## src/rtl/pi_shift_loader_pkg.sv

```systemverilog
// Shared constants for the Pi shift loader and its downstream read mux:
// register indices and FSM state encodings.
`ifndef PI_SHIFT_LOADER_PKG_SV
`define PI_SHIFT_LOADER_PKG_SV
package pi_shift_loader_pkg;
  localparam logic [1:0] REG_A = 2'd0;
  localparam logic [1:0] REG_B = 2'd1;
  localparam logic [1:0] REG_C = 2'd2;
  localparam logic [1:0] REG_D = 2'd3;
  localparam int         NUM_REGS  = 4;
  localparam int         BYTE_W    = 8;
  localparam logic [3:0] BCNT_FULL = 4'd8;

  typedef enum logic [1:0] {
    ST_IDLE  = 2'd0,
    ST_SHIFT = 2'd1,
    ST_FULL  = 2'd2
  } state_t;
endpackage
`endif

```

## src/rtl/pi_shift_loader_sync_edge.sv

```systemverilog
// Multi-flop synchronizer plus rising-edge detector for an asynchronous strobe.
module sync_edge #(
  parameter int SYNC_STAGES = 2
) (
  input  logic clk,
  input  logic reset_n,
  input  logic i_async,
  output logic o_rise
);
  logic [SYNC_STAGES-1:0] r_sync;
  logic [SYNC_STAGES-1:0] vld_pipe;
  logic                   r_prev;
  logic                   r_armed;

  // Reset zeros in the chain are not real samples, so the detector only arms
  // once a genuinely sampled low reaches the end; a pin held high across
  // reset release therefore never looks like an edge.
  always_ff @(posedge clk or negedge reset_n) begin
    if (!reset_n) begin
      r_sync   <= '0;
      vld_pipe <= '0;
      r_prev   <= 1'b0;
      r_armed  <= 1'b0;
    end else begin
      r_sync   <= {r_sync[SYNC_STAGES-2:0], i_async};
      vld_pipe <= {vld_pipe[SYNC_STAGES-2:0], 1'b1};
      r_prev   <= r_sync[SYNC_STAGES-1];
      r_armed  <= r_armed | (vld_pipe[SYNC_STAGES-1] & ~r_sync[SYNC_STAGES-1]);
    end
  end

  assign o_rise = r_sync[SYNC_STAGES-1] & ~r_prev & r_armed;
endmodule

```

## src/rtl/pi_shift_loader.sv

```systemverilog
// Serial loader: shifts Pi data MSB first and latches a full byte into one of
// four held registers on a latch-enable rise; short latches set a sticky error.
module pi_shift_loader
  import pi_shift_loader_pkg::*;
#(
  parameter int SYNC_STAGES = 2
) (
  input  logic       clk,
  input  logic       reset_n,
  input  logic       r_clk,
  input  logic       r_sdata,
  input  logic       r_le,
  input  logic [1:0] r_sel,
  output logic [7:0] a,
  output logic [7:0] b,
  output logic [7:0] c,
  output logic [7:0] d,
  output logic       load_stb,
  output logic [1:0] load_sel,
  output logic       err
);
  logic                              w_clk_rise, w_le_rise;
  logic [SYNC_STAGES-1:0]            r_sdata_sync;
  logic [SYNC_STAGES-1:0][1:0]       r_sel_sync;
  logic                              w_sdata_s;
  logic [1:0]                        w_sel_s;

  logic [BYTE_W-1:0]                 r_shift, w_shift_nxt;
  logic [3:0]                        r_bcnt, w_bcnt_nxt;
  state_t                            r_state, w_state_nxt;
  logic [NUM_REGS-1:0][BYTE_W-1:0]   r_regs;
  logic                              r_load_stb, r_load_sel_unused;
  logic [1:0]                        r_load_sel;
  logic                              r_err;
  logic                              w_load, w_err_set;

  sync_edge #(.SYNC_STAGES(SYNC_STAGES)) u_clk_edge (
    .clk(clk), .reset_n(reset_n), .i_async(r_clk), .o_rise(w_clk_rise));
  sync_edge #(.SYNC_STAGES(SYNC_STAGES)) u_le_edge (
    .clk(clk), .reset_n(reset_n), .i_async(r_le), .o_rise(w_le_rise));

  // Same depth as the edge synchronizers so data lines up with its strobe.
  always_ff @(posedge clk or negedge reset_n) begin
    if (!reset_n) begin
      r_sdata_sync <= '0;
      r_sel_sync   <= '0;
    end else begin
      r_sdata_sync <= {r_sdata_sync[SYNC_STAGES-2:0], r_sdata};
      r_sel_sync   <= {r_sel_sync[SYNC_STAGES-2:0], r_sel};
    end
  end

  assign w_sdata_s = r_sdata_sync[SYNC_STAGES-1];
  assign w_sel_s   = r_sel_sync[SYNC_STAGES-1];

  // Shift is applied first, so a latch on the same cycle sees the updated byte.
  always_comb begin
    w_shift_nxt = r_shift;
    w_bcnt_nxt  = r_bcnt;
    w_state_nxt = r_state;
    w_load      = 1'b0;
    w_err_set   = 1'b0;
    if (w_clk_rise) begin
      w_shift_nxt = {r_shift[BYTE_W-2:0], w_sdata_s};
      if (r_bcnt != BCNT_FULL) w_bcnt_nxt = r_bcnt + 4'd1;
      w_state_nxt = (w_bcnt_nxt == BCNT_FULL) ? ST_FULL : ST_SHIFT;
    end
    if (w_le_rise) begin
      w_load      = (w_state_nxt == ST_FULL);
      w_err_set   = ~w_load;
      w_state_nxt = ST_IDLE;
      w_bcnt_nxt  = '0;
    end
  end

  always_ff @(posedge clk or negedge reset_n) begin
    if (!reset_n) begin
      r_shift    <= '0;
      r_bcnt     <= '0;
      r_state    <= ST_IDLE;
      r_regs     <= '0;
      r_load_stb <= 1'b0;
      r_load_sel <= '0;
      r_err      <= 1'b0;
    end else begin
      r_shift    <= w_shift_nxt;
      r_bcnt     <= w_bcnt_nxt;
      r_state    <= w_state_nxt;
      r_load_stb <= w_load;
      r_err      <= r_err | w_err_set;
      if (w_load) begin
        r_regs[w_sel_s] <= w_shift_nxt;
        r_load_sel      <= w_sel_s;
      end
    end
  end

  assign r_load_sel_unused = 1'b0;
  assign a        = r_regs[REG_A];
  assign b        = r_regs[REG_B];
  assign c        = r_regs[REG_C];
  assign d        = r_regs[REG_D];
  assign load_stb = r_load_stb;
  assign load_sel = r_load_sel;
  assign err      = r_err;
endmodule

```

## config.mk

```make
export PLATFORM = ihp-sg13g2
export DESIGN_NAME = pi_shift_loader
export DESIGN_NICKNAME = d
export VERILOG_FILES = /design/src/rtl/pi_shift_loader_pkg.sv /design/src/rtl/pi_shift_loader_sync_edge.sv /design/src/rtl/pi_shift_loader.sv
export SDC_FILE = /design/constraint.sdc
export NUM_CORES = 1
export LEC_CHECK = 0
export BUFFER_PORTS_ARGS = -buffer_cell sg13g2_buf_2
export CAP_MARGIN = 10
export CORE_ASPECT_RATIO = 0.8
export CORE_UTILIZATION = 45
export DETAILED_ROUTE_END_ITERATION = 6
export PLACE_DENSITY = 0.65
export SYNTH_ARGS = -nofsm -noshare
export SYNTH_HDL_FRONTEND = slang
export SYNTH_HIERARCHICAL = 1
export SYNTH_SLANG_ARGS = --single-unit
```

## constraint.sdc

```tcl
create_clock -name clk -period 3 [get_ports clk]
set_input_delay 0 -clock clk [delete_from_list [all_inputs] [get_ports clk]]
set_output_delay 0 -clock clk [all_outputs]
set_load 0.01 [all_outputs]
```

## ihp-sg13g2_excerpts/config.mk

```make
# From ihp-sg13g2/config.mk (excerpt)
# A value set with ?= is a default, which the design's own settings replace.
export DONT_USE_CELLS += \
sg13g2_lgcp_1 \
sg13g2_sighold \
sg13g2_slgcp_1 \
sg13g2_dfrbp_2
export MIN_ROUTING_LAYER    ?= Metal2
export MAX_ROUTING_LAYER    ?= Metal5
```

## ihp-sg13g2_excerpts/tech.lef

```lef
# From ihp-sg13g2/lef/sg13g2_tech.lef (excerpt)
LAYER Metal2
  TYPE ROUTING ;
  DIRECTION VERTICAL ;
  PITCH 0.48 ;
  WIDTH 0.20 ;
END Metal2
LAYER Metal3
  TYPE ROUTING ;
  DIRECTION HORIZONTAL ;
  PITCH 0.42 ;
  WIDTH 0.20 ;
END Metal3
LAYER Metal4
  TYPE ROUTING ;
  DIRECTION VERTICAL ;
  PITCH 0.48 ;
  WIDTH 0.20 ;
END Metal4
LAYER Metal5
  TYPE ROUTING ;
  DIRECTION HORIZONTAL ;
  PITCH 0.42 ;
  WIDTH 0.20 ;
END Metal5
# From ihp-sg13g2/lef/sg13g2_stdcell.lef (excerpt)
SITE CoreSite
  CLASS CORE ;
  SIZE 0.48 BY 3.78 ;
END CoreSite
```

## ihp-sg13g2_excerpts/setRC.tcl

```tcl
# From ihp-sg13g2/setRC.tcl (excerpt)
# kohm/um and pF/um, for estimates until the routed wires are extracted.
set_layer_rc -layer Metal2 -resistance 2.53519E-03 -capacitance 1.69121E-04
set_layer_rc -layer Metal3 -resistance 1.54329E-03 -capacitance 1.82832E-04
set_layer_rc -layer Metal4 -resistance 6.31424E-04 -capacitance 1.66454E-04
set_layer_rc -layer Metal5 -resistance 6.84051E-04 -capacitance 8.57431E-05
set_wire_rc -signal -resistance 2.07259E-03 -capacitance 1.73072E-04
set_wire_rc -clock -resistance 2.48603E-03 -capacitance 1.44812E-04
```

## ihp-sg13g2_excerpts/cells.lib

```liberty
/* Parts of the Liberty data used for synthesis and timing (excerpt, values as in the source).
   Cells: for some kinds of gate, the type with the most instances after synthesis of run 1. Some
   cells of the worst setup path after layout of run 1 are included. Some of that path's arcs have
   their delay table, with only the index points near the path's slews and loads. Where several
   tables fit an arc's edges, the slowest sets its delay; tables that set no delay on this path are
   left out. Everything else is left out. */
/* ihp-sg13g2/lib/sg13g2_stdcell_typ_1p20V_25C.lib */
library (sg13g2_stdcell_typ_1p20V_25C) {
  delay_model : table_lookup;
  capacitive_load_unit (1,pf);
  leakage_power_unit : "1pW";
  time_unit : "1ns";
  voltage_unit : "1V";
  input_threshold_pct_fall : 50;
  input_threshold_pct_rise : 50;
  nom_temperature : 25;
  nom_voltage : 1.2;
  output_threshold_pct_fall : 50;
  output_threshold_pct_rise : 50;
  slew_lower_threshold_pct_fall : 20;
  slew_lower_threshold_pct_rise : 20;
  slew_upper_threshold_pct_fall : 80;
  slew_upper_threshold_pct_rise : 80;
  operating_conditions (sg13g2_stdcell_typ_1p20V_25C) {
    process : 1;
    temperature : 25;
    voltage : 1.2;
  }
  lu_table_template (TIMING_DELAY_7x7ds1) {
    variable_1 : input_net_transition;
    variable_2 : total_output_net_capacitance;
  }
  cell (sg13g2_a21o_2) {
    area : 14.5152;
    pin (X) {
      direction : "output";
      function : "((A1*A2)+B1)";
      timing () {
        related_pin : "B1";
        timing_sense : positive_unate;
        timing_type : combinational;
        when : "(A1 * !A2)";
        cell_fall (TIMING_DELAY_7x7ds1) {
          index_1 ("0.0186, 0.0966, 0.174");
          index_2 ("0.001, 0.0468");
          values ( \
            "0.115742, 0.192986", \
            "0.149941, 0.227516", \
            "0.178189, 0.256936" \
          );
        }
      }
    }
    pin (A1) {
      direction : "input";
      capacitance : 0.00289873;
    }
    pin (A2) {
      direction : "input";
      capacitance : 0.00289238;
    }
    pin (B1) {
      direction : "input";
      capacitance : 0.00274853;
    }
  }
  cell (sg13g2_a21oi_1) {
    area : 9.072;
    cell_leakage_power : 114.477;
    pin (Y) {
      direction : "output";
      function : "!((A1*A2)+B1)";
    }
    pin (A1) {
      direction : "input";
      capacitance : 0.00301392;
    }
    pin (A2) {
      direction : "input";
      capacitance : 0.00304949;
    }
    pin (B1) {
      direction : "input";
      capacitance : 0.00287829;
    }
  }
  cell (sg13g2_dfrbpq_1) {
    area : 48.9888;
    cell_leakage_power : 510.516;
    pin (Q) {
      direction : "output";
      function : "IQ";
      timing () {
        related_pin : "CLK";
        timing_sense : non_unate;
        timing_type : rising_edge;
        cell_rise (TIMING_DELAY_7x7ds1) {
          index_1 ("0.0186, 0.0966");
          index_2 ("0.001, 0.0234");
          values ( \
            "0.156312, 0.221556", \
            "0.193883, 0.259702" \
          );
        }
      }
    }
    pin (CLK) {
      direction : "input";
      capacitance : 0.00276968;
    }
    pin (D) {
      direction : "input";
      capacitance : 0.00141962;
    }
    pin (RESET_B) {
      direction : "input";
      capacitance : 0.00508666;
    }
    ff (IQ,IQN) {
      clear : "RESET_B'";
      clocked_on : "CLK";
      next_state : "D";
    }
  }
  cell (sg13g2_inv_4) {
    area : 10.8864;
    pin (Y) {
      direction : "output";
      function : "!(A)";
      timing () {
        related_pin : "A";
        timing_sense : negative_unate;
        timing_type : combinational;
        cell_fall (TIMING_DELAY_7x7ds1) {
          index_1 ("0.0186, 0.0966, 0.174, 0.3294");
          index_2 ("0.001, 0.0936, 0.156");
          values ( \
            "0.0162646, 0.0721143, 0.106943", \
            "0.0319803, 0.117677, 0.155566", \
            "0.0399339, 0.151627, 0.196367", \
            "0.0498548, 0.202455, 0.260076" \
          );
        }
      }
    }
    pin (A) {
      direction : "input";
      capacitance : 0.0112211;
    }
  }
  cell (sg13g2_mux2_1) {
    area : 18.144;
    cell_leakage_power : 246.339;
    pin (X) {
      direction : "output";
      function : "(!S*A0)+(S*A1)";
      timing () {
        related_pin : "S";
        timing_sense : negative_unate;
        timing_type : combinational;
        when : "(A0 * !A1)";
        cell_fall (TIMING_DELAY_7x7ds1) {
          index_1 ("0.3294, 0.6408, 1.263");
          index_2 ("0.001, 0.0234, 0.039");
          values ( \
            "0.223782, 0.289763, 0.326061", \
            "0.268417, 0.334422, 0.370815", \
            "0.330238, 0.396961, 0.433315" \
          );
        }
      }
    }
    pin (A0) {
      direction : "input";
      capacitance : 0.00278055;
    }
    pin (A1) {
      direction : "input";
      capacitance : 0.00288461;
    }
    pin (S) {
      direction : "input";
      capacitance : 0.00505031;
    }
  }
  cell (sg13g2_nor3_2) {
    area : 16.3296;
    pin (Y) {
      direction : "output";
      function : "!(A+B+C)";
      timing () {
        related_pin : "A";
        timing_sense : negative_unate;
        timing_type : combinational;
        cell_rise (TIMING_DELAY_7x7ds1) {
          index_1 ("0.0186, 0.0966, 0.174");
          index_2 ("0.001, 0.0468, 0.078");
          values ( \
            "0.0698204, 0.274513, 0.411829", \
            "0.0948904, 0.301871, 0.439684", \
            "0.109775, 0.323608, 0.461461" \
          );
        }
      }
    }
    pin (A) {
      direction : "input";
      capacitance : 0.00575969;
    }
    pin (B) {
      direction : "input";
      capacitance : 0.0057518;
    }
    pin (C) {
      direction : "input";
      capacitance : 0.00557185;
    }
  }
  cell (sg13g2_o21ai_1) {
    area : 9.072;
    pin (Y) {
      direction : "output";
      function : "!((A1+A2)*B1)";
      timing () {
        related_pin : "A1";
        timing_sense : negative_unate;
        timing_type : combinational;
        cell_rise (TIMING_DELAY_7x7ds1) {
          index_1 ("0.0186, 0.0966");
          index_2 ("0.039, 0.0648, 0.108, 0.18");
          values ( \
            "0.330984, 0.508018, 0.804765, 1.29807", \
            "0.363672, 0.540956, 0.837477, 1.33134" \
          );
        }
      }
    }
    pin (A1) {
      direction : "input";
      capacitance : 0.00337155;
    }
    pin (A2) {
      direction : "input";
      capacitance : 0.0033406;
    }
    pin (B1) {
      direction : "input";
      capacitance : 0.00320963;
    }
  }
}
```

# Word level (Yosys, flattened, before mapping)
# Index checks and enable logic that the tools add are counted.
# totals
ff_bits	68
in_bits	7
out_inout_bits	36
word_cells	56
# op_classes
add_sub_neg	1
order_cmp	2
n_eq_ne	3
mux	13
n_bitwise	14
reduce_logical	2
# ops
operator	count
bitwise mux 32 bit	1
demux 8 bit (select 2 bit)	1
two-way mux 4 bit	4
two-way mux 8 bit	2
bitwise AND 1 bit	6
two-way mux 2 bit	3
inverter 1 bit	5
adder 4 x 1 -> 4 bit, second input constant	1
== test 4 bit, second input constant	1
inequality test 4 bit, second input constant	1
less-than comparator 2 x 3 -> 1 bit, second input constant	1
bitwise OR 1 bit	3
== test 2 bit, second input constant	1
>= comparator 2 x 1 -> 1 bit, second input constant	1
two-way mux 1 bit	2
nonzero test 2 bit	1
logical AND 1 bit	1

# Logic depth before layout (Yosys ltp)
# Gate-level depths: netlist of run 1.
# depth
word_depth	11
depth_mapped	8
ltp_nobuf	6

# By module
# The synthesis of run 1 kept the hierarchy.
# by_module_without_submodules
module	n_inst	cells_per_inst	area_per_inst_um2
pi_shift_loader	1	150	4073.3
sync_edge	2	11	346.6

# Worst setup path after synthesis of run 1
# OpenSTA, ideal clock, no wires.
# synth_path
path_kind	reg-to-reg
from	register u_le_edge.r_sync[1]
to	register r_regs (netlist bit a[0])
arrival_ns	1.007
setup_slack_ns	1.871
path_stages_with_launch	9
n_path_buf	2
period_less_slack_ns	1.129
path_cell_list	dfrbpq_1 > inv_4 > nor3_2 > buf_8 > inv_1 > or3_1 > a221oi_1 > buf_4 > mux2_1
# synth_via
elab_chain_len	3
# synth_lines
item	line	text
start: declaration	pi_shift_loader_sync_edge.sv:10	logic [SYNC_STAGES-1:0] r_sync;
start signal: assignment	pi_shift_loader_sync_edge.sv:25	r_sync <= {r_sync[SYNC_STAGES-2:0], i_async};
bitwise AND 1 bit (2 in series)	pi_shift_loader_sync_edge.sv:32	assign o_rise = r_sync[SYNC_STAGES-1] & ~r_prev & r_armed;
named net w_le_rise	pi_shift_loader.sv:22	logic w_clk_rise, w_le_rise;
two-way mux 1 bit	pi_shift_loader.sv:68	if (w_le_rise) begin
end signal: indexed assignment	pi_shift_loader.sv:92	r_regs[w_sel_s] <= w_shift_nxt;
end: declaration	pi_shift_loader.sv:31	logic [NUM_REGS-1:0][BYTE_W-1:0] r_regs;
# The timed path passes the listed nets, and every way through them passes these cells.
# A chain may end at the register's enable or synchronous reset.

# Worst setup path after layout of run 1
# layout_path
from	register u_clk_edge.r_sync[1]
to	register r_regs (netlist bit d[7])
# layout_via
elab_chain_len	5
# layout_lines
item	line	text
start: declaration	pi_shift_loader_sync_edge.sv:10	
start signal: assignment	pi_shift_loader_sync_edge.sv:25	
bitwise AND 1 bit * (2 in series)	pi_shift_loader_sync_edge.sv:32	
named net w_clk_rise	pi_shift_loader.sv:22	
two-way mux 2 bit	pi_shift_loader.sv:63	if (w_clk_rise) begin
== test 2 bit	pi_shift_loader.sv:69	w_load = (w_state_nxt == ST_FULL);
two-way mux 1 bit	pi_shift_loader.sv:68	
# The timed path passes the listed nets; every way through them passes the cells marked *.

# The excerpt's cells in the synthesized netlist of run 1
# synth_cells_by_type
cell	count	area_um2
dfrbpq_1	68	3331.2
mux2_1	42	762.0
a21oi_1	7	63.5
o21ai_1	6	54.4
inv_4	3	32.7
nor3_2	2	32.7
a21o_2	1	14.5
other types (22)	43	475.3
total	172	4766.4

# Cell delays on the worst setup path of the routed design of run 1
# Loads are pin plus wire capacitance. Wire resistance can move a delay away from a plain table lookup.
# layout_path_start
path_kind	reg-to-reg
launch_clock_arrival_ns	0.3259
# layout_arcs
cell	arc	edges	wire_delay_in_ns	in_slew_ns	fanout	load_pF	cell_delay_ns	out_arrival_ns
dfrbpq_1	CLK to Q	rise to rise	0.0000	0.0314	2	0.0138	0.1997	0.5256
inv_4	A to Y	rise to fall	0.0001	0.0645	2	0.0102	0.0328	0.5585
nor3_2	A to Y	fall to rise	0.0001	0.0213	7	0.0401	0.2453	0.8039
inv_4	A to Y	rise to fall	0.0006	0.2764	3	0.0125	0.0636	0.8681
a21o_2	B1 to X	fall to fall	0.0001	0.0492	5	0.0225	0.1654	1.0336
o21ai_1	A1 to Y	fall to rise	0.0002	0.0586	8	0.0790	0.6206	1.6544
mux2_1	S to X	rise to fall	0.0034	0.7856	1	0.0028	0.2881	1.9459
# layout_capture
arrival_ns	1.9459
required_ns	3.2104
setup_slack_ns	1.2645

==> out/results.md, run 1 <==
• antenna cell count: 0
• antenna violations before repair: 0
• fraction of power consumed by combinational cells: 0.123
• Remaining DRCs: 0
• maximum fanout count along the critical path: 8
• class of the most critical hold timing path: in2reg
• arrival time reported for the critical path endpoint: 1.95 ns
• most used routing layer: Metal2
• max-fanout violation count: 1
• count of input and output buffers: 42
• initial DRC count: 158
• most common library cell in the layout ignoring fill and taps: sg13g2_dfrbpq_1
• Switching Share: 0.184
• cell internal power dissipation: 2.06 mW
• total track usage: 0.0568
• Setup crit end kind: register
• post-synthesis cell area: 4770 µm²
• share of post-route cells with drive strength above 1: 0.266
• overflow left after global routing: 0
• number of well-tap cells placed: 0
• fraction of Metal3 tracks used by global routing: 0.0900
• syn avg cell area: 27.7 µm²
• CP required: 3.21 ns
• max frequency: 576 MHz
• via count of the first global-routing pass: 1686
• Vias: 1567
• largest net degree at the start of global routing: 17
• CTS tree: done
• portion of total power attributed to the clock network: 0.263
• Maximum Capacitance Violations: 0
• Post-Route Hold Slack: 0.135 ns
• final net count: 253
• HPWL after DPL: 5390 µm
• result of the run: complete, but fails checks
• fraction of the core area covered by cells at the end of the flow: 0.571
• post-CTS clock slew at the launch and capture registers of the worst setup and hold paths: 0.03 ns
• most used cells in the layout excluding fill and tap cells: 68 x sg13g2_dfrbpq_1, 42 x sg13g2_mux2_1, 42 x sg13g2_buf_2, 17 x sg13g2_inv_1, 16 x sg13g2_buf_8
• post-placement setup slack: 1.24 ns
• setup TNS: 0 ns
• post-CTS setup buffer count: 0
• post-synth net total: 179
• Reg power frac: 0.614
• final setup skew: 0.00544 ns
• total die area: 19100 µm²
• net switching power figure: 463 µW
• Static Leakage: 310 nW
• effective utilization at floorplan: 0.478
• dpl cell area: 5140 µm²
• final std cell area, no fill: 5690 µm²
• global-route Metal4 utilization: 0
• setup-violating endpoint count in the final report: 0
• horizontal die dimension: 150 µm
• GPL Wtd Cong: 0.506
• total design power: 2.52 mW
• post-layout minimum cycle time: 1.74 ns
• clock tree root buffer cell: sg13g2_buf_4
• post-synthesis sequential element count: 68
• warnings from Yosys: 5
• worst setup path category: reg2reg
• WL/cell: 28.7 µm
• area of the core: 9970 µm²
• # clock sinks: 68
• Initial DRT Pass Iterations: 4
• TritonCTS Buffers: 17
• final-report hold violation count: 0
• total power density per cell area: 443 nW/µm²
• relative slew slack: 0.645
• final slew viol count: 0
• Worst Max-Slew Pin Slew: 0.890 ns
• number of distinct standard cells referenced by the synthesized netlist: 29
• Metal2 GRT Util: 0.143
• Area growth syn-to-layout: 19.4%
• Post-DRT Antenna Nets: 0
• latest clock arrival within the worst-skew pair: 0.33 ns
• CTS HTree Levels: 4
• FP Rows: 23
• worst setup margin: 1.26 ns
• Final Non-Filler Cells: 256
• share of the clock period used by the worst path: 0.578
• DR vias/cell: 6.12
• wire length of the first global-routing pass: 11600 µm
• IR Drop Worst-Case VDD: 4040 µV
• share of the yosys chip area belonging to registers: 0.699
• Post-Syn Instances: 172
• violations in the final reports: max-fanout violations
• number of placed I/O pins: 43
• crit start category: register
• Cells after DPL: 221
• RSZ-0062 raised after global routing: no
• chip height: 127 µm
• total length of routed wires: 7350 µm
• Bufs on Longest Clock Path: 2
cell families (layout without fill, tap and decap cells):
kind of cell           Yosys count  after routing  synth area share
AO/OA/AOI/OAI                   20             20            0.0441
XOR/XNOR                         3              3           0.00914
buffers and inverters           15             99            0.0362
flip-flops                      68             68             0.699
multiplexers                    42             42             0.160
other                            2              2           0.00305
AND/OR/NAND/NOR                 22             22            0.0487
synthesized netlist by cell type:
| cell | number | share of area |
|---|---|---|
| sg13g2_dfrbpq_1 | 68 | 0.70 |
| sg13g2_nor2b_1 | 1 | 0.0019 |
| sg13g2_nand4_1 | 1 | 0.0023 |
| sg13g2_inv_1 | 5 | 0.0057 |
| sg13g2_mux2_1 | 42 | 0.16 |
| sg13g2_nand3b_1 | 3 | 0.0080 |
| sg13g2_or3_1 | 1 | 0.0027 |
| sg13g2_tiehi | 2 | 0.0030 |
| sg13g2_nand3_1 | 2 | 0.0038 |
| sg13g2_and2_1 | 1 | 0.0019 |
| sg13g2_nand2_1 | 2 | 0.0030 |
| sg13g2_a221oi_1 | 1 | 0.0030 |
| sg13g2_buf_8 | 2 | 0.0099 |
| sg13g2_a21o_1 | 3 | 0.0080 |
| sg13g2_xor2_1 | 2 | 0.0061 |
| sg13g2_nand2b_1 | 2 | 0.0038 |
| sg13g2_buf_4 | 4 | 0.012 |
| sg13g2_inv_4 | 3 | 0.0069 |
| sg13g2_a21oi_1 | 7 | 0.013 |
| sg13g2_xnor2_1 | 1 | 0.0030 |
| sg13g2_nor2_1 | 5 | 0.0076 |
| sg13g2_nor4_2 | 1 | 0.0046 |
| sg13g2_a21oi_2 | 1 | 0.0030 |
| sg13g2_a21o_2 | 1 | 0.0030 |
| sg13g2_nor2_2 | 1 | 0.0023 |
| sg13g2_a22oi_1 | 1 | 0.0023 |
| sg13g2_nor3_2 | 2 | 0.0069 |
| sg13g2_o21ai_1 | 6 | 0.011 |
| sg13g2_buf_1 | 1 | 0.0015 |
area by class of cell:
type | count | area [µm²]
clock buffers | 17 | 392
clock inverters | 12 | 65.3
fillers | 499 | 4280
inverters | 8 | 59.9
multi-input cells | 87 | 1250
flip-flops and latches | 68 | 3330
tie cells | 2 | 14.5
repair buffers | 62 | 581
final timing paths:
check | startpoint | end | slack (ns) | depth (start not counted)
min in group asynchronous | reset_n | b[7] | 0.21 | 2
worst max register to register | u_clk_edge/r_sync[1] | d[7] | 1.26 | 6
max in group asynchronous | reset_n | b[5] | 1.76 | 6
worst max-delay path | u_clk_edge/r_sync[1] | d[7] | 1.26 | 6
worst min-delay path | r_sel[1] | r_sel_sync[1] | 0.14 | 2
worst min register to register | u_clk_edge/vld_pipe[0] | u_clk_edge/vld_pipe[1] | 0.19 | 0
power by group through the flow:
stage	clock network [mW]	logic [mW]	registers, mW
after detailed placement	0	0.311	1.56
after global placement	0	0.301	1.55
after global routing	0.717	0.339	1.56
after CTS	0.678	0.315	1.55
final	0.664	0.310	1.55
after floorplan	0	0.134	1.57
metal layers:
layer / vias up / wire (µm)
Metal3: 26 / 3310
Metal1: 805 / -
Metal5: - / 0
Metal4: 0 / 122
Metal2: 736 / 3920
repair_timing:
action	4_1_cts	5_1_grt
hold buffers	6	0
resized for setup	0	0
endpoints found under the hold margin	6	0
critical path: stages (launching register included):
cell,delay [ns]
sg13g2_dfrbpq_1,0.20
sg13g2_inv_4,0.03
sg13g2_nor3_2,0.25
sg13g2_inv_4,0.06
sg13g2_a21o_2,0.17
sg13g2_o21ai_1,0.62
sg13g2_mux2_1,0.29
flip-flops by register name, summed over array words and instances, names as in the netlist, 4 cells and up:
signal and count:
a 8, b 8, c 8, d 8
r_bcnt 4, r_shift 8
Note: power is estimated with default switching activity, not from simulation.
==> run 2: changes to the inputs <==
==> constraint.sdc (replaced) <==
create_clock -name clk -period 1.6 [get_ports clk]
set_input_delay 0 -clock clk [delete_from_list [all_inputs] [get_ports clk]]
set_output_delay 0 -clock clk [all_outputs]
set_load 0.01 [all_outputs]
==> run 2 against run 1 <==
  * Die area did not move
  * The run still ends with max-fanout violations unresolved
  * Non-clock buffer count up 5
  * Fmax is 20% higher
==> out/results.md, run 2 (synthesis results as in run 1) <==
• WL/cell: 28.8 µm, was 28.7 µm
• Remaining DRCs: 0, unchanged
• post-CTS clock slew at the launch and capture registers of the worst setup and hold paths: 0.03 ns, about the same
• Initial DRT Pass Iterations: 4, unchanged
• setup-violating endpoint count in the final report: 0, unchanged
• class of the most critical hold timing path: in2reg, unchanged
• HPWL after DPL: 5390 µm, about the same
• worst reg2reg path endpoint: c[2], was d[7]
• arrival time reported for the critical path endpoint: 1.65 ns, was 1.95 ns
• RSZ-0062 raised after global routing: no, unchanged
• final-report hold violation count: 0, unchanged
• most used cells in the layout excluding fill and tap cells: 68 x sg13g2_dfrbpq_1, 45 x sg13g2_buf_2, 42 x sg13g2_mux2_1, 17 x sg13g2_inv_1, was 68 x sg13g2_dfrbpq_1, 42 x sg13g2_mux2_1, 42 x sg13g2_buf_2, 17 x sg13g2_inv_1, 16 x sg13g2_buf_8
• via count of the first global-routing pass: 1695, was 1686
• total length of routed wires: 7510 µm, was 7350 µm
• setup TNS: 0 ns, unchanged
• antenna violations before repair: 0, unchanged
• Bufs on Longest Clock Path: 2, unchanged
• result of the run: complete, but fails checks, unchanged
• total track usage: 0.0568, about the same
• maximum fanout count along the critical path: 8, unchanged
• Worst Max-Slew Pin Slew: 0.293 ns, was 0.890 ns
• CP Cell Sequence: inv_4 > nor3_2 > inv_4 > a21o_2 > o21ai_1 > buf_1 > mux2_1, was inv_4 > nor3_2 > inv_4 > a21o_2 > o21ai_1 > mux2_1
• largest net degree at the start of global routing: 17, unchanged
• number of placed I/O pins: 43, unchanged
• CP required: 1.81 ns, was 3.21 ns
• TritonCTS Buffers: 17, unchanged
• Maximum Capacitance Violations: 0, unchanged
• count of input and output buffers: 42, unchanged
• end point of the worst hold path: u_clk_edge/r_sync[0], was r_sel_sync[1]
• max frequency: 694 MHz, was 576 MHz
• CTS tree: done, unchanged
• Static Leakage: 310 nW, about the same
• violations in the final reports: max-fanout violations, unchanged
• initial DRC count: 110, was 158
• CTS HTree Levels: 4, unchanged
• post-CTS setup buffer count: 0, unchanged
• fraction of the core area covered by cells at the end of the flow: 0.575, was 0.571
• routed wl Metal4: 146 µm, was 122 µm
• DR vias/cell: 6.04, was 6.12
• worst stage delay on the critical path: 0.26 ns, was 0.62 ns
• most common library cell in the layout ignoring fill and taps: sg13g2_dfrbpq_1, unchanged
• Worst path most repeated cell: sg13g2_inv_4, unchanged
• final std cell area, no fill: 5730 µm², was 5690 µm²
• critical path's top delay family: buffers and inverters, was compound AO/OA/AOI/OAI gates
• total die area: 19100 µm², unchanged
• IR Drop Worst-Case VDD: 8140 µV, was 4040 µV
• wire length of the first global-routing pass: 11600 µm, about the same
• share of post-route cells with drive strength above 1: 0.272, was 0.266
• area of the core: 9970 µm², unchanged
• Setup crit end kind: register, unchanged
• critical path's slowest cell: sg13g2_nor3_2, was sg13g2_o21ai_1
• share of the clock period used by the worst path: 0.901, was 0.578
• horizontal die dimension: 150 µm, unchanged
• Vias: 1576, was 1567
• max-fanout violation count: 1, unchanged
• number of well-tap cells placed: 0, unchanged
• number of gates on the worst path with buffers counted: 7, was 6
• cell count of the worst reg-to-reg path: 7, was 6
• worst hold path cell count: 2, unchanged
• Post-DRT Antenna Nets: 0, unchanged
• crit start category: register, unchanged
• hold_sp: r_clk, was r_sel[1]
• clock tree root buffer cell: sg13g2_buf_4, unchanged
• effective utilization at floorplan: 0.478, unchanged
• final setup skew: 0.00387 ns, was 0.00544 ns
• final net count: 258, was 253
• sum of Metal3 wire segment lengths after detailed routing: 3100 µm, was 3310 µm
• latest clock arrival within the worst-skew pair: 0.33 ns, about the same
• slack of the worst reg-to-reg path: 0.16 ns, was 1.26 ns
• post-layout minimum cycle time: 1.44 ns, was 1.74 ns
• relative slew slack: 0.883, was 0.645
• GPL Wtd Cong: 0.511, was 0.506
• antenna cell count: 0, unchanged
• wire length the detailed router placed on Metal2: 4260 µm, was 3920 µm
• overflow left after global routing: 0, unchanged
• dpl cell area: 5180 µm², was 5140 µm²
• fillers: 486, was 499
• final slew viol count: 0, unchanged
• # clock sinks: 68, unchanged
• Area growth syn-to-layout: 20.3%, was 19.4%
• FP Rows: 23, unchanged
• worst setup path category: reg2reg, unchanged
• total power density per cell area: 828 nW/µm², was 443 nW/µm²
• total buffers and inverters traversed by the critical path: 3, was 2
• r2r startpoint: u_clk_edge/r_sync[1], unchanged
• chip height: 127 µm, unchanged
## run 2: what timing repair did
| item | CTS | global route |
|---|---|---|
| endpoints found under the hold margin | 9 | 0 |
| hold buffers | 6 | 0 |
| setup endpoints to repair | 0 | 0 |
| resized for setup | 0 | 0 |
## run 2: routing by layer
layer | GRT usage | vias to the layer above | share of wire
Metal2 | 0.150 | 724 | 0.57
Metal4 | 0 | 0 | 0.019
Metal5 | 0 | - | 0
Metal3 | 0.0845 | 33 | 0.41
Metal1 | - | 819 | -
## run 2: area by class of cell
cell class                 instances  area, µm²  area share
clock buffer                      17        392      0.0684
sequential                        68       3330       0.581
timing repair buffer              67        622       0.109
multi-input combinational         87       1250       0.218
inverter                           8       59.9      0.0104
clock inverter                    12       65.3      0.0114
tie                                2       14.5     0.00253
## run 2: worst max path at each step
stage / slack (ns) / endpoint / from
6_report: 0.16 / c[2] / u_clk_edge/r_sync[1]
5_1_grt: 0.05 / c[2] / u_clk_edge/r_sync[1]
4_1_cts: 0.16 / c[2] / u_clk_edge/r_sync[1]
3_5_place_dp: 0.16 / c[1] / u_clk_edge/r_sync[1]
3_3_place_gp: 0.25 / c[7] / u_clk_edge/r_sync[1]
2_1_floorplan: 0.47 / a[1] / u_le_edge/r_sync[1]
## run 2: per-stage QoR
step	instances	hold slack, ns	setup WS (ns)	total power, mW
after floorplan	172	0.0322	0.471	3.19
after global placement	226	0.0911	0.247	3.48
after detailed placement	226	0.0911	0.165	3.51
after CTS	261	0.120	0.160	4.78
after global routing	261	0.111	0.0546	4.92
final	261	0.129	0.158	4.75
## run 2: power breakdown
group	switching [mW]	internal, mW	total [mW]
Clock	0.477	0.775	1.25
Combinational	0.278	0.314	0.592
Sequential	0.132	2.77	2.90
